===== src/rtl/serial_subtractor_pkg.sv =====
// Shared types and helpers for the bit-serial subtractor.
// Holds the FSM state encoding and the counter-width function.
package sub_pkg;

    typedef enum logic [1:0] {
        IDLE = 2'b00,
        RUN  = 2'b01,
        DONE = 2'b10
    } state_e;

    function automatic int cnt_w(input int width);
        if ($clog2(width) < 1)
            return 1;
        else
            return $clog2(width);
    endfunction

endpackage


===== src/rtl/serial_subtractor_if.sv =====
// Start/done handshake and operand/result bundle.
// The driver side uses master; the subtractor uses slave.
interface serial_subtractor_if #(
    parameter int WIDTH = 8
);
    logic             start;
    logic [WIDTH-1:0] a;
    logic [WIDTH-1:0] b;
    logic             bin;
    logic             busy;
    logic             done;
    logic [WIDTH-1:0] d;
    logic             bout;

    modport master (
        output start, a, b, bin,
        input  busy, done, d, bout
    );

    modport slave (
        input  start, a, b, bin,
        output busy, done, d, bout
    );
endinterface


===== src/rtl/serial_subtractor_fs.sv =====
// Single-bit full subtractor cell: d = a - b - bin.
// Purely combinational.
module full_subtractor (
    input  logic a,
    input  logic b,
    input  logic bin,
    output logic d,
    output logic bout
);
    assign d    = a ^ b ^ bin;
    assign bout = (~a & b) | (~(a ^ b) & bin);
endmodule


===== src/rtl/serial_subtractor.sv =====
// Bit-serial subtractor, LSB first, one bit per clock.
// A start/done handshake issues one operation at a time.
module serial_subtractor
    import sub_pkg::*;
#(
    parameter int WIDTH = 8
) (
    input  logic               clk,
    input  logic               rst_n,
    serial_subtractor_if.slave bus
);
    localparam int            CW   = cnt_w(WIDTH);
    localparam logic [CW-1:0] LAST = CW'(WIDTH - 1);

    state_e           r_state;
    state_e           w_state_nxt;
    logic [WIDTH-1:0] r_sa;
    logic [WIDTH-1:0] r_sb;
    logic [WIDTH-1:0] r_sr;
    logic [WIDTH-1:0] r_d;
    logic [WIDTH-1:0] w_sr_nxt;
    logic [CW-1:0]    r_cnt;
    logic             r_borrow;
    logic             r_bout;
    logic             w_cell_d;
    logic             w_cell_bout;
    logic             w_last;
    logic             w_busy;
    logic             w_done;
    logic             w_accept;

    full_subtractor u_cell (
        .a    (r_sa[0]),
        .b    (r_sb[0]),
        .bin  (r_borrow),
        .d    (w_cell_d),
        .bout (w_cell_bout)
    );

    // Result bits enter at the MSB so the LSB lands at bit 0 last.
    if (WIDTH == 1) begin : g_sr1
        assign w_sr_nxt = w_cell_d;
    end else begin : g_srn
        assign w_sr_nxt = {w_cell_d, r_sr[WIDTH-1:1]};
    end

    assign w_last = (r_cnt == LAST);

    always_ff @(posedge clk) begin
        if (!rst_n)
            r_state <= IDLE;
        else
            r_state <= w_state_nxt;
    end

    always_comb begin
        w_state_nxt = r_state;
        w_busy      = 1'b0;
        w_done      = 1'b0;
        w_accept    = 1'b0;
        unique case (r_state)
            IDLE: begin
                if (bus.start) begin
                    w_accept    = 1'b1;
                    w_state_nxt = RUN;
                end
            end
            RUN: begin
                w_busy = 1'b1;
                if (w_last)
                    w_state_nxt = DONE;
            end
            DONE: begin
                w_done      = 1'b1;
                w_state_nxt = IDLE;
            end
            default: w_state_nxt = IDLE;
        endcase
    end

    always_ff @(posedge clk) begin
        if (!rst_n) begin
            r_sa     <= '0;
            r_sb     <= '0;
            r_sr     <= '0;
            r_cnt    <= '0;
            r_borrow <= 1'b0;
            r_d      <= '0;
            r_bout   <= 1'b0;
        end else if (w_accept) begin
            r_sa     <= bus.a;
            r_sb     <= bus.b;
            r_sr     <= '0;
            r_cnt    <= '0;
            r_borrow <= bus.bin;
        end else if (w_busy) begin
            r_sa     <= r_sa >> 1;
            r_sb     <= r_sb >> 1;
            r_sr     <= w_sr_nxt;
            r_cnt    <= r_cnt + 1'b1;
            r_borrow <= w_cell_bout;
            // Publish only a complete result; d stays stable during RUN.
            if (w_last) begin
                r_d    <= w_sr_nxt;
                r_bout <= w_cell_bout;
            end
        end
    end

    assign bus.busy = w_busy;
    assign bus.done = w_done;
    assign bus.d    = r_d;
    assign bus.bout = r_bout;
endmodule


===== src/flat_wrapper.sv =====
// flat-port wrapper written by rule: the top's interface ports become plain ports
module serial_subtractor_flat import sub_pkg::*;
#(
    parameter int WIDTH = 8
)
  (clk, rst_n, bus_start, bus_a, bus_b, bus_bin, bus_busy, bus_done, bus_d, bus_bout);
  serial_subtractor_if #(.WIDTH(WIDTH)) bus_i ();
  input  logic clk;
  input  logic rst_n;
  input wire logic [$bits(bus_i.start)-1:0] bus_start;
  input wire logic [$bits(bus_i.a)-1:0] bus_a;
  input wire logic [$bits(bus_i.b)-1:0] bus_b;
  input wire logic [$bits(bus_i.bin)-1:0] bus_bin;
  output wire logic [$bits(bus_i.busy)-1:0] bus_busy;
  output wire logic [$bits(bus_i.done)-1:0] bus_done;
  output wire logic [$bits(bus_i.d)-1:0] bus_d;
  output wire logic [$bits(bus_i.bout)-1:0] bus_bout;
  assign bus_i.start = bus_start;
  assign bus_i.a = bus_a;
  assign bus_i.b = bus_b;
  assign bus_i.bin = bus_bin;
  assign bus_busy = bus_i.busy;
  assign bus_done = bus_i.done;
  assign bus_d = bus_i.d;
  assign bus_bout = bus_i.bout;
  serial_subtractor #(.WIDTH(WIDTH)) u_core (.clk(clk), .rst_n(rst_n), .bus(bus_i));
endmodule

===== config.mk =====
export PLATFORM = asap7
export DESIGN_NAME = serial_subtractor_flat
export DESIGN_NICKNAME = d
export VERILOG_FILES = /design/src/rtl/serial_subtractor_pkg.sv /design/src/rtl/serial_subtractor_if.sv /design/src/rtl/serial_subtractor_fs.sv /design/src/rtl/serial_subtractor.sv /design/src/flat_wrapper.sv
export SDC_FILE = /design/constraint.sdc
export NUM_CORES = 1
export LEC_CHECK = 0
export BUFFER_PORTS_ARGS = -buffer_cell BUFx2_ASAP7_75t_R
export CORE_UTILIZATION = 50
export CORNER = BC
export DETAILED_ROUTE_END_ITERATION = 8
export PLACE_DENSITY = 0.72
export SLEW_MARGIN = 20
export SYNTH_ARGS = -nofsm -noshare
export SYNTH_HDL_FRONTEND = slang
export SYNTH_SLANG_ARGS = --single-unit

===== constraint.sdc =====
# times in ps, capacitances in fF
create_clock -name clk -period 360 [get_ports clk]
set_input_delay 18 -clock clk [delete_from_list [all_inputs] [get_ports clk]]
set_output_delay 18 -clock clk [all_outputs]
set_load 10 [all_outputs]

==> results of run 1 <==
[tightest hold or removal path, stage by stage]
cell and delay (ps):
BUFx2 10, AO22x1 14, AND2x2 13
[report_power, final]
group	internal, W	total (W)	leakage (nW)	switching (W)
clock network	0.0000476	0.0000994	0.576	0.0000518
logic	0.0000301	0.0000547	10.9	0.0000245
registers	0.000169	0.000177	6.19	0.00000768
total	0.000247	0.000331	17.6	0.0000840
[cell type report]
class / instances / area [um^2]
Inverter: 23 / 1.02
Clock buffer: 8 / 0.787
Timing Repair Buffer: 30 / 2.19
Tap cell: 52 / 1.52
Multi-Input combinational cell: 115 / 11.7
Sequential cell: 38 / 11.1
Fill cell: 271 / 21.3
[kinds of logic after synthesis]
family	Yosys count	synth area share [%]
AO/OA/AOI/OAI	60	25.0
adder cells (fa/ha/maj)	1	0.809
flip-flops	38	43.9
AND/OR/NAND/NOR	53	20.0
buffers and inverters	36	9.59
XOR/XNOR	1	0.635
[synth_stat cells, drive strengths merged]
| cell | instances | area share [%] |
|---|---|---|
| NOR3 | 1 | 0.64 |
| DFFHQN | 38 | 44 |
| OR4 | 1 | 0.46 |
| INV | 23 | 4.0 |
| AO21 | 17 | 5.9 |
| FA | 1 | 0.81 |
| AO22 | 2 | 1.0 |
| XNOR2 | 1 | 0.64 |
| OA211 | 22 | 10 |
| OAI21 | 2 | 0.92 |
| NAND2 | 19 | 6.6 |
| AND2 | 5 | 1.7 |
| OA21 | 15 | 6.1 |
| NOR2 | 17 | 6.1 |
| BUF | 13 | 5.5 |
| OR3 | 5 | 2.6 |
| AOI21 | 2 | 0.92 |
| OR5 | 1 | 0.46 |
| AND3 | 4 | 1.4 |
[flip-flops by register name (all words and copies together), names as in the netlist]
register         flops
u_core.bus.d         8
u_core.r_sa          8
u_core.r_sb          8
u_core.r_sr          7
u_core.r_cnt         3
u_core.r_state       2
u_core.bus.bout      1
u_core.r_borrow      1
[worst max-delay path by stage]
stage	start	to	slack (ps)	cells past startpoint
detailed placement	u_core.r_state[0]	u_core.r_sb[7]	139	4
floorplan	u_core.r_state[0]	u_core.r_cnt[0]	193	6
finish	u_core.r_state[0]	u_core.r_sa[4]	133	3
global placement	u_core.r_state[0]	u_core.r_sb[7]	142	4
CTS	u_core.r_state[0]	u_core.r_sb[0]	139	3
global route	u_core.r_state[0]	u_core.r_sb[0]	127	3
[metrics by stage]
step / worst slack (ps) / cell area [um^2] / total power, W / cells / util, %
3_5_place_dp: 139 / 27.5 / 0.000238 / 258 / 55.5
6_report: 133 / 28.3 / 0.000331 / 266 / 57.0
3_3_place_gp: 142 / 27.5 / 0.000237 / 258 / 55.5
2_1_floorplan: 193 / 25.2 / 0.000233 / 189 / -
5_1_grt: 127 / 28.3 / 0.000340 / 266 / 57.0
4_1_cts: 139 / 28.3 / 0.000333 / 266 / 57.0
[metal layers]
| metal | track usage [%] | vias up |
|---|---|---|
| M2 | 13.5 | 841 |
| M7 | 0 | - |
| M6 | 0 | 0 |
| M3 | 11.5 | 77 |
| M4 | 2.67 | 25 |
| M1 | - | 675 |
| M5 | 2.47 | 0 |
==> run summary, run 1 <==
outcome = finished, final reports clean
YS warnings = 1
Min-Delay Path Depth = 3
Routed WL per cell = 1.42 um
WHS = 3.93 ps
clock buffer depth = 2
worst-path fanout max = 33
hold_buf cts = 0
Largest stage delay, worst path = 81 ps
Worst path top cell family by delay = compound AO/OA/AOI/OAI gates
Max-Cap Viols = 0
RSZ-0062 raised after global routing = false
gr usage total = 6.14%
global-route wire length before repair = 641 um
commonest non-fill, non-tap cell in the layout = DFFHQNx1
Pre-Repair DR Iteration Count = 3
Port Buffer Count = 30
routed vias/inst = 6.08
# IOs = 31
Worst Tran Pin Value = 190 ps
Fmax = 4400 MHz
most frequent cells in the layout = DFFHQNx1 (38), BUFx2 (36), INVx1 (22), OA211x2 (22), NAND2x1 (19)
Die Wd = 9.10 um
DP HPWL = 266 um
Synth Register Bits = 38
worst min path class = primary input to flip-flop
row count = 26
Iter 0 DRT Violations = 52
M2 wire length = 155 um
setup bufs post-CTS = 0
Syn Inst Count = 189
total wire length = 379 um
Final Cycle Share = 63.1%
M3 routed WL = 178 um
top sig layer = M5
distinct cell type count after synthesis = 25
syn nets = 210
skew final = 3.22 ps
CTS clk-pin slew, worst paths = 26 ps
largest net degree at the start of global routing = 35
Worst R2R Path Depth = 3
crit path DAT = 257 ps
area grow syn2layout = 12.2%
Slew Limit Fails = 0
Crit-path slowest cell = OAI21x1
CTS root buf = BUFx2
critical path required time = 390 ps
# DRC = 0
Final setup viols = 0
post-route ant nets = 0
die height = 9.10 um
endpoint class of the critical path = flip-flop
Die Area = 82.9 um^2
vias in the first global route = 1520
relative slew slack = 40.6%
critical path launch point type = flip-flop
FF-to-FF Start = u_core.r_state[0]
htree depth = 2
CTS tree = done
crit path cell chain = INVx1, OAI21x1, OA211x2
grt total ovfl = 0
Post-Syn Area per Cell = 0.134 um^2
final setup TNS = 0 ps
routability congestion estimate from global placement = 0.525
ant diodes = 0
min Tclk post-route = 227 ps
mapped cell area = 25.2 um^2
CP Class = flip-flop to flip-flop
M4 wire length = 29 um
Hold Path Sink = u_core.r_sa[7]
Power Dens Cells = 11700 mW/mm^2
total CTS buffers = 5
VDD IR max = 2.09 mV
core footprint = 49.7 um^2
worst hold path startpoint = bus_a[7]
clock latency on the worst-skew pair = 38 ps
reg2reg setup slack = 133 ps
via count = 1618
Final Hold Fails = 0
Initial Util = 50.8%
register area share after synthesis = 43.9%
CTS resizes = 0
Buf+Inv Stages, Crit Path = 1
Final nets = 234
share of cells above drive strength 1 = 42.1%
clock sinks = 38
P_leak = 17.6 nW
worst reg2reg path endpoint = u_core.r_sa[4]
(Power assumes the default switching activity.)
==> inputs of run 2 (changes only) <==
Settings changed: PLACE_DENSITY 0.72 to 0.75.
Clock period 360 ps to 190 ps, I/O delays scaled along.
==> run summary, run 2 (synthesized netlist as in run 1, its figures left out) <==
outcome = finished, final reports clean
critical path launch point type = flip-flop
via count = 1688
grt total ovfl = 0
global-route wire length before repair = 640 um
clock sinks = 38
Power Dens Cells = 20200 mW/mm^2
FF-to-FF Start = u_core.r_state[0]
row count = 26
Final nets = 256
crit path DAT = 168 ps
min Tclk post-route = 178 ps
Worst Tran Pin Value = 67.0 ps
CP Launch Point = u_core.r_state[0]
CTS root buf = BUFx2
die height = 9.10 um
ant diodes = 0
endpoint class of the critical path = output port
Slew Limit Fails = 0
Die Area = 82.9 um^2
Fmax = 5630 MHz
most frequent cells in the layout = BUFx2 (50), DFFHQNx1 (38), INVx1 (22), OA211x2 (22), NAND2x1 (19)
worst-path fanout max = 9
Final setup viols = 0
Pre-Repair DR Iteration Count = 3
DP HPWL = 271 um
worst min path class = primary input to flip-flop
commonest non-fill, non-tap cell in the layout = BUFx2
# IOs = 31
gr usage total = 6.17%
Die Wd = 9.10 um
Max-Cap Viols = 0
routed vias/inst = 5.86
CTS clk-pin slew, worst paths = 28 ps
clock buffer depth = 2
share of cells above drive strength 1 = 47.5%
P_leak = 18.8 nW
Routed WL per cell = 1.33 um
routability congestion estimate from global placement = 0.485
core footprint = 49.7 um^2
vias in the first global route = 1542
critical path required time = 181 ps
total CTS buffers = 5
Iter 0 DRT Violations = 43
CP Class = flip-flop to output port
htree depth = 2
Final Hold Fails = 0
FILL cells = 249
largest net degree at the start of global routing = 28
post-route ant nets = 0
Inst Count DP = 264
clock latency on the worst-skew pair = 39 ps
Port Buffer Count = 30
Initial Util = 50.8%
area grow syn2layout = 18.8%
Final Cycle Share = 93.4%
relative slew slack = 79.1%
RSZ-0062 raised after global routing = false
VDD IR max = 4.45 mV
Non-Filler Instances = 288
skew final = 3.57 ps
# DRC = 0
worst hold path startpoint = bus_b[0]
final setup TNS = 0 ps
CTS tree = done
total wire length = 382 um
run 2: through the flow:
| stage | setup slack, ps | instance area (um^2) | hold slack, ps | utilization [%] | total power [W] |
|---|---|---|---|---|---|
| finish | 12.5 | 30.0 | 2.58 | 60.4 | 0.000604 |
| global route | 4.27 | 30.0 | 0.616 | 60.4 | 0.000624 |
| CTS | 6.20 | 28.9 | 0.547 | 58.3 | 0.000603 |
| detailed placement | 24.1 | 28.2 | 36.8 | 56.8 | 0.000453 |
| global placement | 24.6 | 28.2 | 37.0 | 56.8 | 0.000453 |
| floorplan | 22.6 | 25.2 | 25.6 | - | 0.000442 |
run 2: repair_timing:
item                                   CTS  global route
resized for setup                        0             1
hold buffers                             2            14
endpoints found under the hold margin    2            14
setup endpoints to repair                0             1
setup buffers                            0             0
run 2: final timing paths:
kind	end	slack, ps	cells after the start
max	bus_busy	12	4
max reg2reg	u_core.bus.d[7]	27	4
min reg2reg	u_core.bus.d[6]	38	1
min	u_core.r_sb[0]	3	3
run 2: per-layer routing:
| metal | global-route usage, % | wire length (um) |
|---|---|---|
| M3 | 10.8 | 167 |
| M5 | 2.58 | 24 |
| M6 | 0 | 0 |
| M4 | 2.83 | 31 |
| M7 | 0 | 0 |
| M2 | 14.2 | 159 |
run 2: layout make-up:
type	instances	area, um^2	share of cell area, %
inverters	23	1.02	3.40
clock inverters	3	0.248	0.827
repair buffers	52	4.01	13.4
well taps	52	1.52	5.06
flip-flops and latches	38	11.1	37.0
clock buffers	5	0.365	1.22
multi-input cells	115	11.7	39.2
run 2: worst max-delay path, cell delays in order (launching register included):
cell and delay (ps):
DFFHQNx1 45, INVx1 15, NAND2x1 21, INVx2 19, BUFx3 26
run 2: report_power, final:
part	total [W]	leakage (nW)	switching [W]	internal (W)
registers	0.000334	6.19	0.0000132	0.000321
clock network	0.000155	0.397	0.000109	0.0000464
logic	0.000115	12.2	0.0000503	0.0000645
total	0.000604	18.8	0.000172	0.000432
==> inputs of run 3 (changes only) <==
Settings changed: ABC_AREA from default to 1, PLACE_DENSITY 0.75 to 0.74, TNS_END_PERCENT from default to 20.
==> run summary, run 3 <==
outcome = finished, final reports clean
largest family of logic cells by synthesized area = compound AO/OA/AOI/OAI gates
area grow syn2layout = 21.0%
global-route wire length before repair = 791 um
share of cells above drive strength 1 = 32.8%
worst-path fanout max = 11
Inst Count DP = 307
top-count cell post-synth = AOI21x1
min Tclk post-route = 180 ps
skew final = 2.89 ps
post-route ant nets = 0
Crit-path slowest cell = DFFHQNx1
Iter 0 DRT Violations = 16
crit path cell chain = INVx2, NAND2x1, INVx2, BUFx3
Power Dens Cells = 18500 mW/mm^2
# DRC = 0
endpoint class of the critical path = output port
cell mode on critical path = INVx2
Worst Tran Pin Value = 80.9 ps
relative slew slack = 74.7%
Fmax = 5540 MHz
largest net degree at the start of global routing = 21
Final setup viols = 0
most frequent cells in the layout = BUFx2 (69), AOI21x1 (45), DFFHQNx1 (38)
# IOs = 31
CTS tree = done
Die Wd = 9.64 um
Synth Flop Type = DFFHQNx1
WHS = 6.97 ps
simple-gate share of the synthesized area = 13.6%
Port Buffer Count = 30
Slew Limit Fails = 0
core footprint = 57.6 um^2
Non-Filler Instances = 349
share of the synthesized area in the top cell type = 37.9%
total CTS buffers = 5
P_leak = 19.2 nW
ant diodes = 0
commonest non-fill, non-tap cell in the layout = BUFx2
Synth area leaders = DFFHQNx1 (38%), AOI21x1 (18%), OAI21x1 (10%), NOR2x1 (5.4%), NAND2x1 (5.1%)
via count = 2022
Final Cycle Share = 94.9%
Die Area = 93.0 um^2
synth cell count leaders = AOI21x1 (45), DFFHQNx1 (38), INVx1 (33)
post-synthesis compound-gate area fraction = 35.2%
RSZ-0062 raised after global routing = false
reg2reg setup slack = 25 ps
Final nets = 313
total wire length = 469 um
routed vias/inst = 5.79
critical path required time = 181 ps
Synth Register Bits = 38
Buf+Inv Stages, Crit Path = 3
DP HPWL = 314 um
critical path launch point type = flip-flop
Routed WL per cell = 1.34 um
clock sinks = 38
gr usage total = 6.83%
routability congestion estimate from global placement = 0.523
asr flop ratio synth = 0%
Initial Util = 50.7%
Post-Syn Area per Cell = 0.128 um^2
Power, Total = 0.000655 W
crit path DAT = 171 ps
die height = 9.64 um
CP Class = flip-flop to output port
clock latency on the worst-skew pair = 38 ps
CTS clk-pin slew, worst paths = 25 ps
Post-Route Utilization = 61.4%
largest area contributor in the netlist = DFFHQNx1
VDD IR max = 4.24 mV
htree depth = 2
worst min path class = primary input to flip-flop
row count = 28
Adder-Cell Fraction of Synth Area = 0.699%
setup bufs post-CTS = 0
Pre-Repair DR Iteration Count = 3
mapped cell area = 29.2 um^2
grt total ovfl = 0
final setup TNS = 0 ps
xor-xnor portion of the synthesized cell area = 1.15%
Largest stage delay, worst path = 51 ps
clock buffer depth = 2
Worst path top cell family by delay = buffers and inverters
Max-Cap Viols = 0
Syn Inst Count = 229
CTS root buf = BUFx2
register area share after synthesis = 37.9%
Final Hold Fails = 0
vias in the first global route = 1862
YS warnings = 1
distinct cell type count after synthesis = 20
syn nets = 250
## run 3: report_power, final
part / switching (W) / internal, W / total, W / leakage (nW)
clock network: 0.0000988 / 0.0000902 / 0.000189 / 0.576
registers: 0.00000951 / 0.000318 / 0.000327 / 6.20
logic: 0.0000827 / 0.0000558 / 0.000139 / 12.5
## run 3: area by class of cell
cell class / count / area, um^2
Sequential cell: 38 / 11.1
Inverter: 36 / 1.63
Tap cell: 56 / 1.63
Clock buffer: 8 / 0.787
Timing Repair Buffer: 72 / 5.38
Multi-Input combinational cell: 139 / 14.8
Fill cell: 319 / 22.2
## run 3: worst reg2reg max path, delay by kind of cell, from the launching register on
family        cells  stage delay [ps]
simple gates      2               30
flops             1               51
xor+xnor          1               30
buf+inv           2               49
## run 3: metrics by stage
stage	worst slack (ps)	instance area [um^2]
floorplan	40.1	29.2
global placement	22.0	32.0
detailed placement	19.3	32.0
CTS	3.25	35.3
global route	2.10	35.3
finish	9.60	35.3
## run 3: kinds of logic after synthesis
logic type      count (synthesis)
simple gates                   43
compound gates                 93
xor+xnor                        2
flops                          38
buf+inv                        52
fa+ha+maj                       1
## run 3: timing repair
action	CTS	global route
setup endpoints to repair	1	1
hold buffers	34	0
hold endpoints to repair	17	0
resized for setup	1	1
## run 3: path summary, 6_finish.rpt
check,depth (start not counted),start,endpoint
min,5,bus_b[6],u_core.r_sb[6]
min reg2reg,3,u_core.bus.d[4],u_core.bus.d[4]
max,4,u_core.r_state[0],bus_busy
max reg2reg,5,u_core.r_state[0],u_core.r_cnt[0]
## run 3: routing by layer
| metal | global-route usage, % | wire [um] | up-vias |
|---|---|---|---|
| M7 | 0 | 0 | - |
| M6 | 0 | 0 | 0 |
| M5 | 2.65 | 22 | 0 |
| M4 | 2.63 | 34 | 29 |
| M3 | 12.5 | 218 | 76 |
| M2 | 15.7 | 194 | 1063 |
| M1 | - | - | 854 |
